$ cat src/rtl/mem_wb_stage.sv
// mem_wb_stage: RV32I memory-access and writeback stage.
// Drives a req/gnt/rvalid data-memory port that may insert wait states, does sub-word
// stores and loads, stalls upstream (m_ready=0) while an access is outstanding, and
// registers every W-stage output.
// Optional feature: define MISALIGN_TRAP_EN to trap misaligned SH/SW instead of issuing them.
module mem_wb_stage #(
  parameter int unsigned DPW     = 32,
  parameter int unsigned ADW     = 5,
  parameter int unsigned TIMEOUT = 64
) (
  input  logic               clk,
  input  logic               rst_n,
  input  logic               m_valid,
  output logic               m_ready,
  input  logic               flush,
  input  logic               regwriteM,
  input  logic               resultsrcM,
  input  logic               memwriteM,
  input  logic               memreadM,
  input  logic [2:0]         funct3M,
  input  logic [DPW-1:0]     aluresultM,
  input  logic [DPW-1:0]     Rd2M,
  input  logic [ADW-1:0]     RdM,
  output logic               dmem_req,
  output logic               dmem_we,
  output logic [DPW/8-1:0]   dmem_be,
  output logic [DPW-1:0]     dmem_addr,
  output logic [DPW-1:0]     dmem_wdata,
  input  logic               dmem_gnt,
  input  logic               dmem_rvalid,
  input  logic [DPW-1:0]     dmem_rdata,
  output logic               w_valid,
  output logic               regwriteW,
  output logic               resultsrcW,
  output logic [DPW-1:0]     aluresultW,
  output logic [DPW-1:0]     ReadDataW,
  output logic [ADW-1:0]     RdW,
  output logic               bus_errW,
  output logic               misalignW
);

  localparam int unsigned CW = (TIMEOUT > 1) ? $clog2(TIMEOUT) : 1;
  localparam logic [CW-1:0] TmoLast = CW'(TIMEOUT - 1);

  typedef enum logic [1:0] {StIdle, StReq, StResp} state_e;

  state_e           state_q, state_d;
  logic             regwrite_q, resultsrc_q, memwrite_q, kill_q, kill_d;
  logic [2:0]       funct3_q;
  logic [DPW-1:0]   addr_q, data_q;
  logic [ADW-1:0]   rd_q;
  logic [CW-1:0]    cnt_q, cnt_d;

  // Per-cycle decisions
  logic             hold_ld, done, retire, ret_load, ret_err, ret_mis, req, mis, mem_op, tmo;
  logic             kill_eff;

  // Fields seen by the memory port and the W registers: live inputs in IDLE, hold regs after
  logic             sel_we, sel_regwrite, sel_resultsrc;
  logic [2:0]       sel_f3;
  logic [DPW-1:0]   sel_addr, sel_data;
  logic [ADW-1:0]   sel_rd;
  logic [DPW/8-1:0] st_be;
  logic [DPW-1:0]   st_wdata, ld_val;
  logic [7:0]       ld_byte;
  logic [15:0]      ld_half;

  assign mem_op = memreadM | memwriteM;

`ifdef MISALIGN_TRAP_EN
  assign mis = memwriteM & (((funct3M[1:0] == 2'b01) & aluresultM[0]) |
                            ((funct3M[1:0] == 2'b10) & (aluresultM[1:0] != 2'b00)));
`else
  assign mis = 1'b0;
`endif

  // Source mux for the access fields
  always_comb begin
    if (state_q == StIdle) begin
      sel_we        = memwriteM;
      sel_regwrite  = regwriteM;
      sel_resultsrc = resultsrcM;
      sel_f3        = funct3M;
      sel_addr      = aluresultM;
      sel_data      = Rd2M;
      sel_rd        = RdM;
    end else begin
      sel_we        = memwrite_q;
      sel_regwrite  = regwrite_q;
      sel_resultsrc = resultsrc_q;
      sel_f3        = funct3_q;
      sel_addr      = addr_q;
      sel_data      = data_q;
      sel_rd        = rd_q;
    end
  end

  // Store lane placement
  always_comb begin
    st_be    = '1;
    st_wdata = sel_data;
    case (sel_f3[1:0])
      2'b00: begin
        st_be    = 4'b0001 << sel_addr[1:0];
        st_wdata = {4{sel_data[7:0]}};
      end
      2'b01: begin
        st_be    = 4'b0011 << {sel_addr[1], 1'b0};
        st_wdata = {2{sel_data[15:0]}};
      end
      default: ;
    endcase
  end

  // Load lane select and extension from the latched address
  always_comb begin
    case (addr_q[1:0])
      2'b00:   ld_byte = dmem_rdata[7:0];
      2'b01:   ld_byte = dmem_rdata[15:8];
      2'b10:   ld_byte = dmem_rdata[23:16];
      default: ld_byte = dmem_rdata[31:24];
    endcase
    ld_half = addr_q[1] ? dmem_rdata[31:16] : dmem_rdata[15:0];
    case (funct3_q)
      3'b000:  ld_val = {{24{ld_byte[7]}}, ld_byte};
      3'b001:  ld_val = {{16{ld_half[15]}}, ld_half};
      3'b100:  ld_val = {24'b0, ld_byte};
      3'b101:  ld_val = {16'b0, ld_half};
      default: ld_val = dmem_rdata;
    endcase
  end

  assign tmo      = (TIMEOUT != 0) && (cnt_q == TmoLast);
  assign kill_eff = kill_q | flush;

  // Next-state, request and retire decisions
  always_comb begin
    state_d  = state_q;
    cnt_d    = cnt_q;
    kill_d   = kill_q;
    hold_ld  = 1'b0;
    done     = 1'b0;
    ret_load = 1'b0;
    ret_err  = 1'b0;
    ret_mis  = 1'b0;
    req      = 1'b0;
    unique case (state_q)
      StIdle: begin
        req = m_valid & mem_op & ~flush & ~mis;
        if (m_valid && !flush) begin
          hold_ld = 1'b1;
          cnt_d   = '0;
          kill_d  = 1'b0;
          if (!mem_op || mis) begin
            done    = 1'b1;
            ret_mis = mis;
          end else if (memwriteM) begin
            if (dmem_gnt) done = 1'b1;
            else          state_d = StReq;
          end else begin
            state_d = dmem_gnt ? StResp : StReq;
          end
        end
      end
      StReq: begin
        req    = 1'b1;
        kill_d = kill_eff;
        if (dmem_gnt) begin
          cnt_d = '0;
          if (memwrite_q) begin
            done    = 1'b1;
            state_d = StIdle;
          end else if (dmem_rvalid) begin
            done     = 1'b1;
            ret_load = 1'b1;
            state_d  = StIdle;
          end else begin
            state_d = StResp;
          end
        end else if (tmo) begin
          done    = 1'b1;
          ret_err = 1'b1;
          state_d = StIdle;
        end else begin
          cnt_d = cnt_q + 1'b1;
        end
      end
      StResp: begin
        kill_d = kill_eff;
        if (dmem_rvalid) begin
          done     = 1'b1;
          ret_load = 1'b1;
          state_d  = StIdle;
        end else if (tmo) begin
          done    = 1'b1;
          ret_err = 1'b1;
          state_d = StIdle;
        end else begin
          cnt_d = cnt_q + 1'b1;
        end
      end
      default: state_d = StIdle;
    endcase
    // Flushed in-flight accesses finish on the bus but never reach W
    retire = done & ~((state_q != StIdle) & kill_eff);
  end

  assign m_ready    = (state_q == StIdle);
  assign dmem_req   = req;
  assign dmem_we    = req & sel_we;
  assign dmem_be    = req ? st_be : '0;
  assign dmem_addr  = req ? {sel_addr[DPW-1:2], 2'b00} : '0;
  assign dmem_wdata = req ? st_wdata : '0;

  // FSM, timeout counter and hold registers
  always_ff @(posedge clk or negedge rst_n) begin
    if (!rst_n) begin
      state_q     <= StIdle;
      cnt_q       <= '0;
      kill_q      <= 1'b0;
      regwrite_q  <= 1'b0;
      resultsrc_q <= 1'b0;
      memwrite_q  <= 1'b0;
      funct3_q    <= '0;
      addr_q      <= '0;
      data_q      <= '0;
      rd_q        <= '0;
    end else begin
      state_q <= state_d;
      cnt_q   <= cnt_d;
      kill_q  <= kill_d;
      if (hold_ld) begin
        regwrite_q  <= regwriteM;
        resultsrc_q <= resultsrcM;
        memwrite_q  <= memwriteM;
        funct3_q    <= funct3M;
        addr_q      <= aluresultM;
        data_q      <= Rd2M;
        rd_q        <= RdM;
      end
    end
  end

  // W-stage registers, updated only on retire
  always_ff @(posedge clk or negedge rst_n) begin
    if (!rst_n) begin
      w_valid    <= 1'b0;
      regwriteW  <= 1'b0;
      resultsrcW <= 1'b0;
      aluresultW <= '0;
      ReadDataW  <= '0;
      RdW        <= '0;
      bus_errW   <= 1'b0;
      misalignW  <= 1'b0;
    end else begin
      w_valid <= retire;
      if (retire) begin
        regwriteW  <= sel_regwrite & ~ret_err & ~ret_mis;
        resultsrcW <= sel_resultsrc;
        aluresultW <= sel_addr;
        RdW        <= sel_rd;
        bus_errW   <= ret_err;
        misalignW  <= ret_mis;
        if (ret_load) ReadDataW <= ld_val;
      end
    end
  end

endmodule

$ cat config.mk
export PLATFORM = asap7
export DESIGN_NAME = mem_wb_stage
export DESIGN_NICKNAME = d
export VERILOG_FILES = /design/src/rtl/mem_wb_stage.sv
export SDC_FILE = /design/constraint.sdc
export NUM_CORES = 1
export LEC_CHECK = 0
export BUFFER_PORTS_ARGS = -buffer_cell BUFx2_ASAP7_75t_R
export CAP_MARGIN = 20
export CORE_MARGIN = 1
export CORE_UTILIZATION = 60
export CORNER = WC
export DETAILED_ROUTE_END_ITERATION = 8
export PLACE_DENSITY = 0.88
export SYNTH_ARGS = -nofsm -noshare
export SYNTH_HDL_FRONTEND = slang
export SYNTH_SLANG_ARGS = --single-unit
$ cat constraint.sdc
# times in ps, capacitances in fF
create_clock -name clk -period 1430 [get_ports clk]
set_clock_uncertainty 15 [all_clocks]
set_input_delay 286 -clock clk [delete_from_list [all_inputs] [get_ports clk]]
set_output_delay 286 -clock clk [all_outputs]
set_load 1 [all_outputs]
* Word-level counts from Yosys, hierarchy flattened
Cells that the tools add are included.
W data, S select, Z words.
** Word-level totals
- Register bits after elaboration :: 157
- Input port bits :: 114
- Word-level logic and storage cells :: 110
** Cells by class
- $add $sub $neg :: 1
- Equal/unequal tests :: 13
- Shift operators :: 2
- Multiplexer cells :: 52
- Bitwise operators :: 11
- Reductions and logical operators :: 14
** Operators with widths (number)
- $mux W32 :: 4
- $pmux W32 S4 :: 1
- $pmux W32 S2 :: 1
- $mux W6 :: 4
- $pmux W8 S3 :: 1
- $mux W2 :: 11
- $mux W1 :: 19
- $pmux W6 S3 :: 1
- $mux W16 :: 1
- $pmux W1 S2 :: 4
- $pmux W4 S2 :: 1
- $add A6 B1 Y6 const B :: 1
- $and A1 B1 Y1 :: 6
- $eq A2 B1 Y1 const B :: 3
- $eq A3 B3 Y1 const B :: 2
- $eq A6 B6 Y1 const B :: 1
- $logic_not A2 Y1 :: 3
- $pmux W2 S3 :: 1
- $reduce_and A3 Y1 :: 2
- $mux W5 :: 1
- $eq A2 B2 Y1 const B :: 2
- $mux W4 :: 1
- $ne A2 B1 Y1 const B :: 2
- $reduce_and A2 Y1 :: 2
- other kinds (14) :: 18

* Longest topological paths before layout
Gate-level depths: netlist of the first run.
- Depth after elaboration :: 7
- Gate-level depth with buffers :: 10
- Depth with buffers taken out :: 6

* Worst setup path before layout of the first run
No wires, ideal clock.
- Path type :: input-to-output
- Start point :: in flush
- End point :: out dmem_addr[10]
- Arrival :: 577.9 ps
- Data required time :: 1129.0 ps
- Slack :: 551.1 ps
- Cell stages on the path :: 8
- Buffers on the path :: 3
- Cell sequence :: INVx1 > AND3x1 > BUFx3 > OA21x2 > AO21x1 > BUFx2 > BUFx2 > AND2x2
** Between the ends
- Word-level cells in the longest chain between the ends :: 4
** RTL lines
- start, declared :: line 15 : input logic flush,
- $not A1 Y1 :: line 149 : req = m_valid & mem_op & ~flush & ~mis;
- $and A1 B1 Y1 :: line 149
- $pmux W1 S2 :: line 147 : unique case (state_q)
- $mux W32 :: line 212 : assign dmem_addr = req ? {sel_addr[DPW-1:2], 2'b00} : '0;
- end, declared :: line 27 : output logic [DPW-1:0] dmem_addr,
Every way passes these cells.

* Worst setup path in the final report of the first run
- Start point :: reg state_q[1]
- End point :: out dmem_wdata[26]
** Between the ends
- Word-level cells in the longest chain between the ends :: 5
** RTL lines
- start, declared :: line 47 : state_e state_q, state_d;
- start signal, assigned :: line 218 : state_q <= StIdle;
- start signal, assigned :: line 229 : state_q <= state_d;
- $logic_not A2 Y1 :: line 79, 147
- $mux W2 :: line 79 : if (state_q == StIdle) begin
- $eq A2 B1 Y1 or $logic_not A2 Y1 (tied branches) :: line 102 : case (sel_f3[1:0])
- $pmux W32 S2 :: line 102
- $mux W32 (*) :: line 213 : assign dmem_wdata = req ? st_wdata : '0;
- end, declared :: line 28 : output logic [DPW-1:0] dmem_wdata,
Mark *: on every way between the ends. The rest lies on a longest branch, timed or not.

==> reports/summary.txt, run 1 <==
outcome -> completed
filler instances -> 1239
Row Count -> 57
worst path cell trace -> NAND2x2, INVx6, BUFx2, NOR2x1, AO21x1, AO222x2, AND2x2, BUFx2
proportion of layout cells with a drive suffix above 1 -> 38.8%
Worst-path clk slew -> 26 ps
area delta synth->final -> 19.7%
final setup TNS -> 0 ps
slowest CP cell -> BUFx2
Final Hold Viols -> 0
max capacitance violation total -> 0
Post-synth top cells -> AO21x1, DFFASRHQNx1, NOR2x1, INVx1, BUFx2
Die Y -> 17.5 um
CP Max Fanout -> 99
IO Pins -> 259
asr flop ratio synth -> 100%
critical path's largest stage delay -> 161 ps
cell taking the most area after synthesis -> DFFASRHQNx1
final weighted congestion in routability-driven placement -> 0.573
Initial Utilization -> 60.5%
Worst slew margin -> 11.5%
Hold Crit Class -> flop to flop
RSZ-0062 raised after global routing -> false
yosys warns -> 1
post-DR wirelength/cell -> 2.16 um
Slew Limit Fails -> 0
worst reg2reg path depth -> 7
DR vias -> 11136
Inserted Clock Buffers -> 17
vias per cell -> 7.26
n_diodes -> 0
GRT Overall Usage -> 12.9%
CP Launch Type -> flop
DP Wirelength -> 2390 um
count leader, synth -> AO21x1
drt total wl -> 3300 um
Worst EP arrival -> 932 ps
Syn Inst Count -> 1064
clk root buf -> BUFx4
post-synthesis cell type count -> 31
max frequency -> 811 MHz
Post-CTS Setup Inserts -> 0
end of the worst register-to-register path -> ReadDataW[2]
post-layout min period -> 1233 ps
worst vdd ir -> 1.47 mV
Worst-Margin Slew -> 283 ps
Critical Path Most Common Cell -> BUFx2
Reg area -> 59.5 sq um
setup slack, reg-to-reg -> 552 ps
DR DRC count -> 0
Crit Path Category -> flop to output pin
CTS Hold Buffers Added -> 0
worst r2r src -> state_q[0]
final setup fails -> 0
CTS tree -> built
WP data required -> 1129 ps
Detailed Route Iter0 Violations -> 376
PD cells -> 3910 nW/um^2
area share of the largest cell type after synthesis -> 41.4%
post-CTS resize count -> 0
H-tree levels -> 4
synth top area cells -> DFFASRHQNx1, AO21x1, NOR2x1
Worst Hold Depth -> 1
synthesized area -> 144 sq um
IO Port Bufs -> 255
first-pass GRT wire length -> 5120 um
Leak -> 1680 nW
vias in the first global route -> 10221
Yosys reg bits -> 157
placed insts -> 1501
Top FF cell, synth -> DFFASRHQNx1
chip width -> 17.5 um
clock sinks -> 157
crit share post-route -> 86.2%
Clock Tree Buf Depth -> 2
synthesized area per cell -> 0.135 sq um
Worst Setup End Kind -> output pin
Hold EP -> ReadDataW[5]
largest net degree at the start of global routing -> 100
Congestion Overflow GR -> 0
area of the die -> 306 sq um
DR pass1 iterations -> 4
worst hold start -> ReadDataW[5]
Final Non-Filler Cells -> 1533
multi-input combinational cell area -> 71.8 sq um
post-place setup slack -> 350 ps
# nets final -> 1520
final setup margin -> 197 ps
core area -> 238 sq um
Seq/Total Area, Yosys -> 41.4%
number of nets with antenna violations after detailed routing -> 0
later-pin clock latency in the skew report -> 126 ps
-- registers in the layout, summed over array words and instances (netlist names), 2 cells and up --
| name | cells |
|---|---|
| RdW | 5 |
| ReadDataW | 32 |
| addr_q | 32 |
| aluresultW | 32 |
| cnt_q | 6 |
| data_q | 32 |
| funct3_q | 3 |
| rd_q | 5 |
| state_q | 2 |
-- placed cells by master (no fill, tap or decap), types with 8 or more instances in the layout --
master	count
AND2x2	80
AND4x1	16
AO211x2	33
AO21x1	166
AO221x1	14
AO222x2	8
AOI21x1	40
BUFx10	18
BUFx2	262
DFFASRHQNx1	157
INVx1	102
NAND2x1	49
NOR2x1	131
OA211x2	42
OA21x2	53
OR2x2	28
OR3x1	11
TIEHIx1	157
-- stage by stage --
| step | hold WS [ps] | instance area [sq um] | power, mW | util [%] |
|---|---|---|---|---|
| 2_1_floorplan | 64.1 | 151 | 0.505 | - |
| 3_3_place_gp | 66.7 | 166 | 0.572 | 69.8 |
| 3_5_place_dp | 68.0 | 166 | 0.578 | 69.8 |
| 4_1_cts | 67.6 | 172 | 0.673 | 72.4 |
| 5_1_grt | 70.9 | 172 | 0.696 | 72.4 |
| 6_report | 68.5 | 172 | 0.673 | 72.4 |
-- area by class of cell --
type                       instances  area share [%]
inverter                         104            2.69
tap                              114            1.93
timing repair buffer             267            11.4
sequential                       157            34.6
tie                              160            4.07
clock inverter                    13            1.36
clock buffer                      19            2.19
multi-input combinational        699            41.7
-- report_power, final --
part	internal, mW	switching, mW
Combinational	0.186	0.181
Sequential	0.173	0.0365
Clock	0.0486	0.0457
Total	0.408	0.263
-- logic make-up after synthesis --
kind of cell           count (synthesis)  synth area share [%]
AND/OR/NAND/NOR                      326                  20.1
other                                  2                0.0608
flip-flops                           157                  41.4
buffers and inverters                206                  8.61
AO/OA/AOI/OAI                        373                  29.8
-- worst max-delay path: cells and delay by family (launching register included) --
family / cells / cell delay [ps]
buffers and inverters: 3 / 322
DFF: 1 / 138
and+or+nand+nor: 3 / 172
AOI/OAI and AO/OA: 2 / 123
-- routing by layer --
metal / vias up / part of all wire (%) / GRT usage [%] / wire [um]
M4: 190 / 12 / 3.81 / 390
M5: 0 / 6.0 / 4.99 / 198
M3: 874 / 49 / 25.7 / 1630
M2: 5975 / 33 / 29.2 / 1080
M1: 4097 / - / - / -
M6: 0 / 0 / 0 / 0
M7: - / 0 / 0 / 0
-- how the worst max path moves through the flow --
stage / cells after the start / start / slack, ps / end
floorplan: 8 / flush / 551 / dmem_addr[10]
global placement: 8 / state_q[0] / 376 / dmem_addr[17]
detailed placement: 8 / state_q[0] / 350 / dmem_addr[19]
CTS: 8 / state_q[0] / 213 / dmem_addr[19]
global route: 8 / state_q[1] / 170 / dmem_wdata[26]
finish: 8 / state_q[1] / 197 / dmem_wdata[26]
Power figures use the tool's default switching activity.
==> inputs of run 2 (changes only) <==
Settings changed: CORE_UTILIZATION 60 to 56, PLACE_DENSITY 0.88 to 0.83.
Clock period 1430 ps to 1160 ps, I/O delays scaled along.
==> run 2 against run 1 <==
Net effect: hold slack got worse by 0.39 ps; count of clock-buffer cells in the layout increased by 1; final cell count increased by 0.39%; worst setup slack got worse by 86 ps; utilization decreased by 4.9 points; non-clock buffer count increased by 2; flip-flop and latch count unchanged; final area decreased by 0.19%; critical path type unchanged; largest cell class unchanged.
==> reports/summary.txt, run 2 (synthesis results as in run 1) <==
Hold Crit Class -> flop to flop (unchanged)
Congestion Overflow GR -> 0 (unchanged)
Initial Utilization -> 56.5% (was 60.5%)
Worst slew margin -> 15.0% (was 11.5%)
Inserted Clock Buffers -> 17 (unchanged)
Worst-Margin Slew -> 272 ps (was 283 ps)
final setup TNS -> 0 ps (unchanged)
DR vias -> 11139 (was 11136)
Row Count -> 59 (was 57)
final weighted congestion in routability-driven placement -> 0.604 (was 0.573)
GRT Overall Usage -> 12.2% (was 12.9%)
grt M3 use -> 24.3% (was 25.7%)
post-CTS resize count -> 0 (unchanged)
number of nets with antenna violations after detailed routing -> 0 (unchanged)
RSZ-0062 raised after global routing -> false (unchanged)
placed insts -> 1507 (was 1501)
commonest non-fill, non-tap cell in the layout -> BUFx2 (unchanged)
Worst-path clk slew -> 26 ps (about the same)
Final Hold Viols -> 0 (unchanged)
Worst Setup End Kind -> output pin (unchanged)
Final Non-Filler Cells -> 1539 (was 1533)
drt total wl -> 3300 um (about the same)
IO Port Bufs -> 255 (unchanged)
commonest cells after routing, fill and taps aside -> BUFx2, AO21x1, DFFASRHQNx1, TIEHIx1, NOR2x1 (unchanged)
max capacitance violation total -> 0 (unchanged)
Leak -> 1680 nW (about the same)
H-tree levels -> 4 (unchanged)
GR Util M4 -> 3.47% (was 3.81%)
largest net degree at the start of global routing -> 88 (was 100)
n_diodes -> 0 (unchanged)
final setup fails -> 0 (unchanged)
# nets final -> 1522 (was 1520)
Die Y -> 18.0 um (was 17.5 um)
WP data required -> 913 ps (was 1129 ps)
DP Wirelength -> 2410 um (was 2390 um)
DR pass1 iterations -> 4 (unchanged)
Worst EP arrival -> 802 ps (was 932 ps)
vias per cell -> 7.24 (was 7.26)
clk root buf -> BUFx4 (unchanged)
vias in the first global route -> 10362 (was 10221)
IO Pins -> 259 (unchanged)
PD cells -> 4790 nW/um^2 (was 3910 nW/um^2)
DR DRC count -> 0 (unchanged)
later-pin clock latency in the skew report -> 127 ps (was 126 ps)
Slew Limit Fails -> 0 (unchanged)
area of the die -> 325 sq um (was 306 sq um)
Detailed Route Iter0 Violations -> 314 (was 376)
CTS Hold Buffers Added -> 0 (unchanged)
CP Launch Type -> flop (unchanged)
gr busiest metal -> M2 (unchanged)
core area -> 255 sq um (was 238 sq um)
first-pass GRT wire length -> 5170 um (was 5120 um)
Clock Tree Buf Depth -> 2 (unchanged)
worst hold start -> ReadDataW[30] (was ReadDataW[5])
CTS tree -> built (unchanged)
CP Launch Point -> state_q[1] (unchanged)
area delta synth->final -> 19.5% (was 19.7%)
proportion of layout cells with a drive suffix above 1 -> 38.8% (about the same)
post-layout min period -> 1049 ps
Crit Path Category -> flop to output pin (unchanged)
chip width -> 18.0 um (was 17.5 um)
worst r2r src -> state_q[1] (was state_q[0])
max frequency -> 953 MHz
GRT M2 Usage -> 27.8% (was 29.2%)
outcome -> completed (unchanged)
post-DR wirelength/cell -> 2.14 um (was 2.16 um)
clock sinks -> 157 (unchanged)
crit share post-route -> 90.4%
CP Max Fanout -> 68 (was 99)
Post-CTS Setup Inserts -> 0 (unchanged)
worst vdd ir -> 1.89 mV (was 1.47 mV)
## run 2: changes by cell type in the layout (fill, tap and decap cells not counted), sizes merged
cell,previous run,this run
CKINVDC,4,2
INV,113,114
BUF,286,289
## run 2: worst paths after layout
check,slack (ps),to,cells after the start
setup / recovery,111,dmem_addr[20],8
hold / removal,68,ReadDataW[30],1
setup reg to reg,274,aluresultW[16],7
hold reg to reg,68,ReadDataW[30],1
max in group asynchronous,763,data_q[2],2
min in group asynchronous,102,aluresultW[23],1
## run 2: report_power, final
group	internal [mW]	switching, mW
Sequential	0.214	0.0440
Combinational	0.229	0.222
Clock	0.0587	0.0541
## run 2: area by class of cell
| type | count | area [sq um] |
|---|---|---|
| inverter | 104 | 4.62 |
| clock buffer | 20 | 3.82 |
| fill | 1376 | 82.8 |
| tie | 160 | 7.00 |
| multi-input combinational | 699 | 71.8 |
| clock inverter | 12 | 1.71 |
| timing repair buffer | 269 | 19.9 |
| sequential | 157 | 59.5 |
| tap | 118 | 3.44 |
## run 2: critical path, cell delays in order (launching register included)
cell	delay [ps]
DFFASRHQNx1	138
NAND2x2	37
INVx5	85
AND3x1	67
OA21x2	36
AO21x2	103
BUFx2	106
AND2x2	44
BUFx2	28
## run 2: metrics by stage
step	worst slack [ps]	utilization [%]	hold WS, ps	power, mW	area, sq um
2_1_floorplan	389	-	64.1	0.622	151
3_3_place_gp	258	65.3	67.9	0.704	166
3_5_place_dp	244	65.3	69.2	0.710	166
4_1_cts	121	67.5	69.0	0.824	172
5_1_grt	80.3	67.5	70.9	0.854	172
6_report	111	67.5	68.1	0.823	172
## run 2: routing by layer
layer / vias up / share of wire, % / routed length (um)
M1: 4101 / - / -
M2: 5939 / 33 / 1090
M3: 886 / 49 / 1610
M4: 195 / 12 / 404
M5: 10 / 5.8 / 192
M6: 8 / 0 / 0
M7: - / 0 / 0
==> inputs of run 3 (changes only) <==
Settings changed: CTS_CLUSTER_SIZE set to 8, PLACE_DENSITY 0.83 to 0.92.
==> run 3 against run 2 <==
Net effect: critical path type unchanged; largest power group unchanged; first-iteration DRC count down 15%; clock power up 5%; utilization up 0.44 points; critical endpoint is now dmem_addr[22]; via count up 0.82%; flip-flop and latch count unchanged; final area up 0.65%; total power up 1.1%; sequential share of layout area down 0.22 points; non-clock buffer count unchanged; die area unchanged.
==> reports/summary.txt, run 3 (synthesis results as in run 1) <==
Initial Utilization -> 56.5% (unchanged)
Worst Setup End Kind -> output pin (unchanged)
Worst slew margin -> 1.72% (was 15.0%)
proportion of layout cells with a drive suffix above 1 -> 38.8% (unchanged)
PD cells -> 4810 nW/um^2 (was 4790 nW/um^2)
grt M3 use -> 24.5% (was 24.3%)
sw power -> 0.326 mW (was 0.320 mW)
worst vdd ir -> 2.00 mV (was 1.89 mV)
drt total wl -> 3310 um (was 3300 um)
# nets final -> 1522 (unchanged)
Slew Limit Fails -> 0 (unchanged)
final hold slack -> 67.9 ps (was 68.1 ps)
post-DR wirelength/cell -> 2.15 um (was 2.14 um)
Worst EP arrival -> 795 ps (was 802 ps)
Leak -> 1690 nW (was 1680 nW)
slowest CP cell -> DFFASRHQNx1 (unchanged)
placed insts -> 1507 (unchanged)
CTS Hold Buffers Added -> 0 (unchanged)
Final Non-Filler Cells -> 1539 (unchanged)
final setup TNS -> 0 ps (unchanged)
final setup margin -> 118 ps (was 111 ps)
internal power -> 0.504 mW (was 0.501 mW)
Sw Ratio -> 39.2% (was 38.9%)
chip width -> 18.0 um (unchanged)
Detailed Route Iter0 Violations -> 268 (was 314)
Seq pwr share -> 31.1% (was 31.4%)
DP Wirelength -> 2430 um (was 2410 um)
Post-CTS Setup Inserts -> 0 (unchanged)
core area -> 255 sq um (unchanged)
final setup fails -> 0 (unchanged)
IO Port Bufs -> 255 (unchanged)
commonest cells after routing, fill and taps aside -> BUFx2, AO21x1, DFFASRHQNx1, TIEHIx1, NOR2x1 (unchanged)
Clk pwr share -> 14.4% (was 13.7%)
vias per cell -> 7.30 (was 7.24)
Critical Path Most Common Cell -> BUFx2 (unchanged)
commonest non-fill, non-tap cell in the layout -> BUFx2 (unchanged)
crit share post-route -> 89.8% (was 90.4%)
final core occ -> 67.9% (was 67.5%)
Crit Path Category -> flop to output pin (unchanged)
RSZ-0062 raised after global routing -> false (unchanged)
first-pass GRT wire length -> 5160 um (was 5170 um)
worst path cell trace -> NAND2x2, INVx5, AND3x1, OA21x2, AO21x2, BUFx2, AND2x2, BUFx2 (unchanged)
post-CTS resize count -> 0 (unchanged)
DR pass1 iterations -> 4 (unchanged)
GRT M2 Usage -> 26.7% (was 27.8%)
IO Pins -> 259 (unchanged)
clock sinks -> 157 (unchanged)
CP bufs+invs -> 3 (unchanged)
n_diodes -> 0 (unchanged)
Inserted Clock Buffers -> 17 (unchanged)
Clock Tree Buf Depth -> 2 (unchanged)
critical path's largest stage delay -> 140 ps (was 138 ps)
CP Max Fanout -> 81 (was 68)
WP data required -> 913 ps (about the same)
clk root buf -> BUFx4 (unchanged)
Die Y -> 18.0 um (unchanged)
DR vias -> 11230 (was 11139)
Row Count -> 59 (unchanged)
number of nets with antenna violations after detailed routing -> 0 (unchanged)
largest net degree at the start of global routing -> 100 (was 88)
post-layout min period -> 1042 ps (was 1049 ps)
max capacitance violation total -> 0 (unchanged)
area of the die -> 325 sq um (unchanged)
GR Util M4 -> 4.22% (was 3.47%)
CP Launch Type -> flop (unchanged)
later-pin clock latency in the skew report -> 127 ps (about the same)
max frequency -> 960 MHz (was 953 MHz)
gr busiest metal -> M2 (unchanged)
Hold Crit Class -> flop to flop (unchanged)
DR DRC count -> 0 (unchanged)
area delta synth->final -> 20.3% (was 19.5%)
vias in the first global route -> 10353 (was 10362)
Worst-Margin Slew -> 315 ps (was 272 ps)
GRT Overall Usage -> 12.1% (was 12.2%)
outcome -> completed (unchanged)
CP top delay family -> buffers and inverters (unchanged)
CTS tree -> built (unchanged)
Final Hold Viols -> 0 (unchanged)
combinational power share -> 54.6% (was 54.9%)
H-tree levels -> 4 (unchanged)
Worst-path clk slew -> 28 ps (was 26 ps)
Congestion Overflow GR -> 0 (unchanged)
final weighted congestion in routability-driven placement -> 0.591 (was 0.604)
post-place setup slack -> 250 ps (was 244 ps)
[run 3: cell count changes in the layout (fill, tap and decap cells not counted), sizes merged]
cell	before	now
CKINVDC	2	6
INV	114	111
BUF	289	288
[run 3: cell type report]
class,instances,area [sq um]
Clock inverter,13,2.87
Multi-Input combinational cell,699,71.8
Tap cell,118,3.44
Clock buffer,19,3.78
Tie cell,160,7.00
Timing Repair Buffer,269,19.8
Sequential cell,157,59.5
Inverter,104,4.62
Fill cell,1266,81.7
[run 3: stage by stage]
step,area [sq um],power [mW]
4_1_cts,173,0.832
2_1_floorplan,151,0.622
3_5_place_dp,166,0.712
6_report,173,0.832
3_3_place_gp,166,0.704
5_1_grt,173,0.862
[run 3: power by group through the flow]
stage | registers (mW) | clock network [mW] | logic [mW]
final | 0.259 | 0.119 | 0.454
after CTS | 0.258 | 0.120 | 0.453
after global routing | 0.262 | 0.125 | 0.476
after detailed placement | 0.261 | 0 | 0.451
after floorplan | 0.251 | 0 | 0.371
after global placement | 0.259 | 0 | 0.445
[run 3: path summary, 6_finish.rpt]
kind,to,slack [ps],startpoint,cells after the start
min in group asynchronous,aluresultW[19],107,rst_n,1
max in group asynchronous,data_q[23],781,rst_n,2
max reg2reg,aluresultW[16],276,state_q[0],8
min,ReadDataW[15],68,ReadDataW[15],1
max,dmem_addr[22],118,state_q[0],8
min reg2reg,ReadDataW[15],68,ReadDataW[15],1
[run 3: layer usage]
metal / up-vias / wire length [um] / share of wire, %
M3: 918 / 1620 / 49
M2: 6016 / 1050 / 32
M5: 2 / 192 / 5.8
M4: 193 / 441 / 13
M6: 0 / 0 / 0
M1: 4101 / - / -
M7: - / 0 / 0
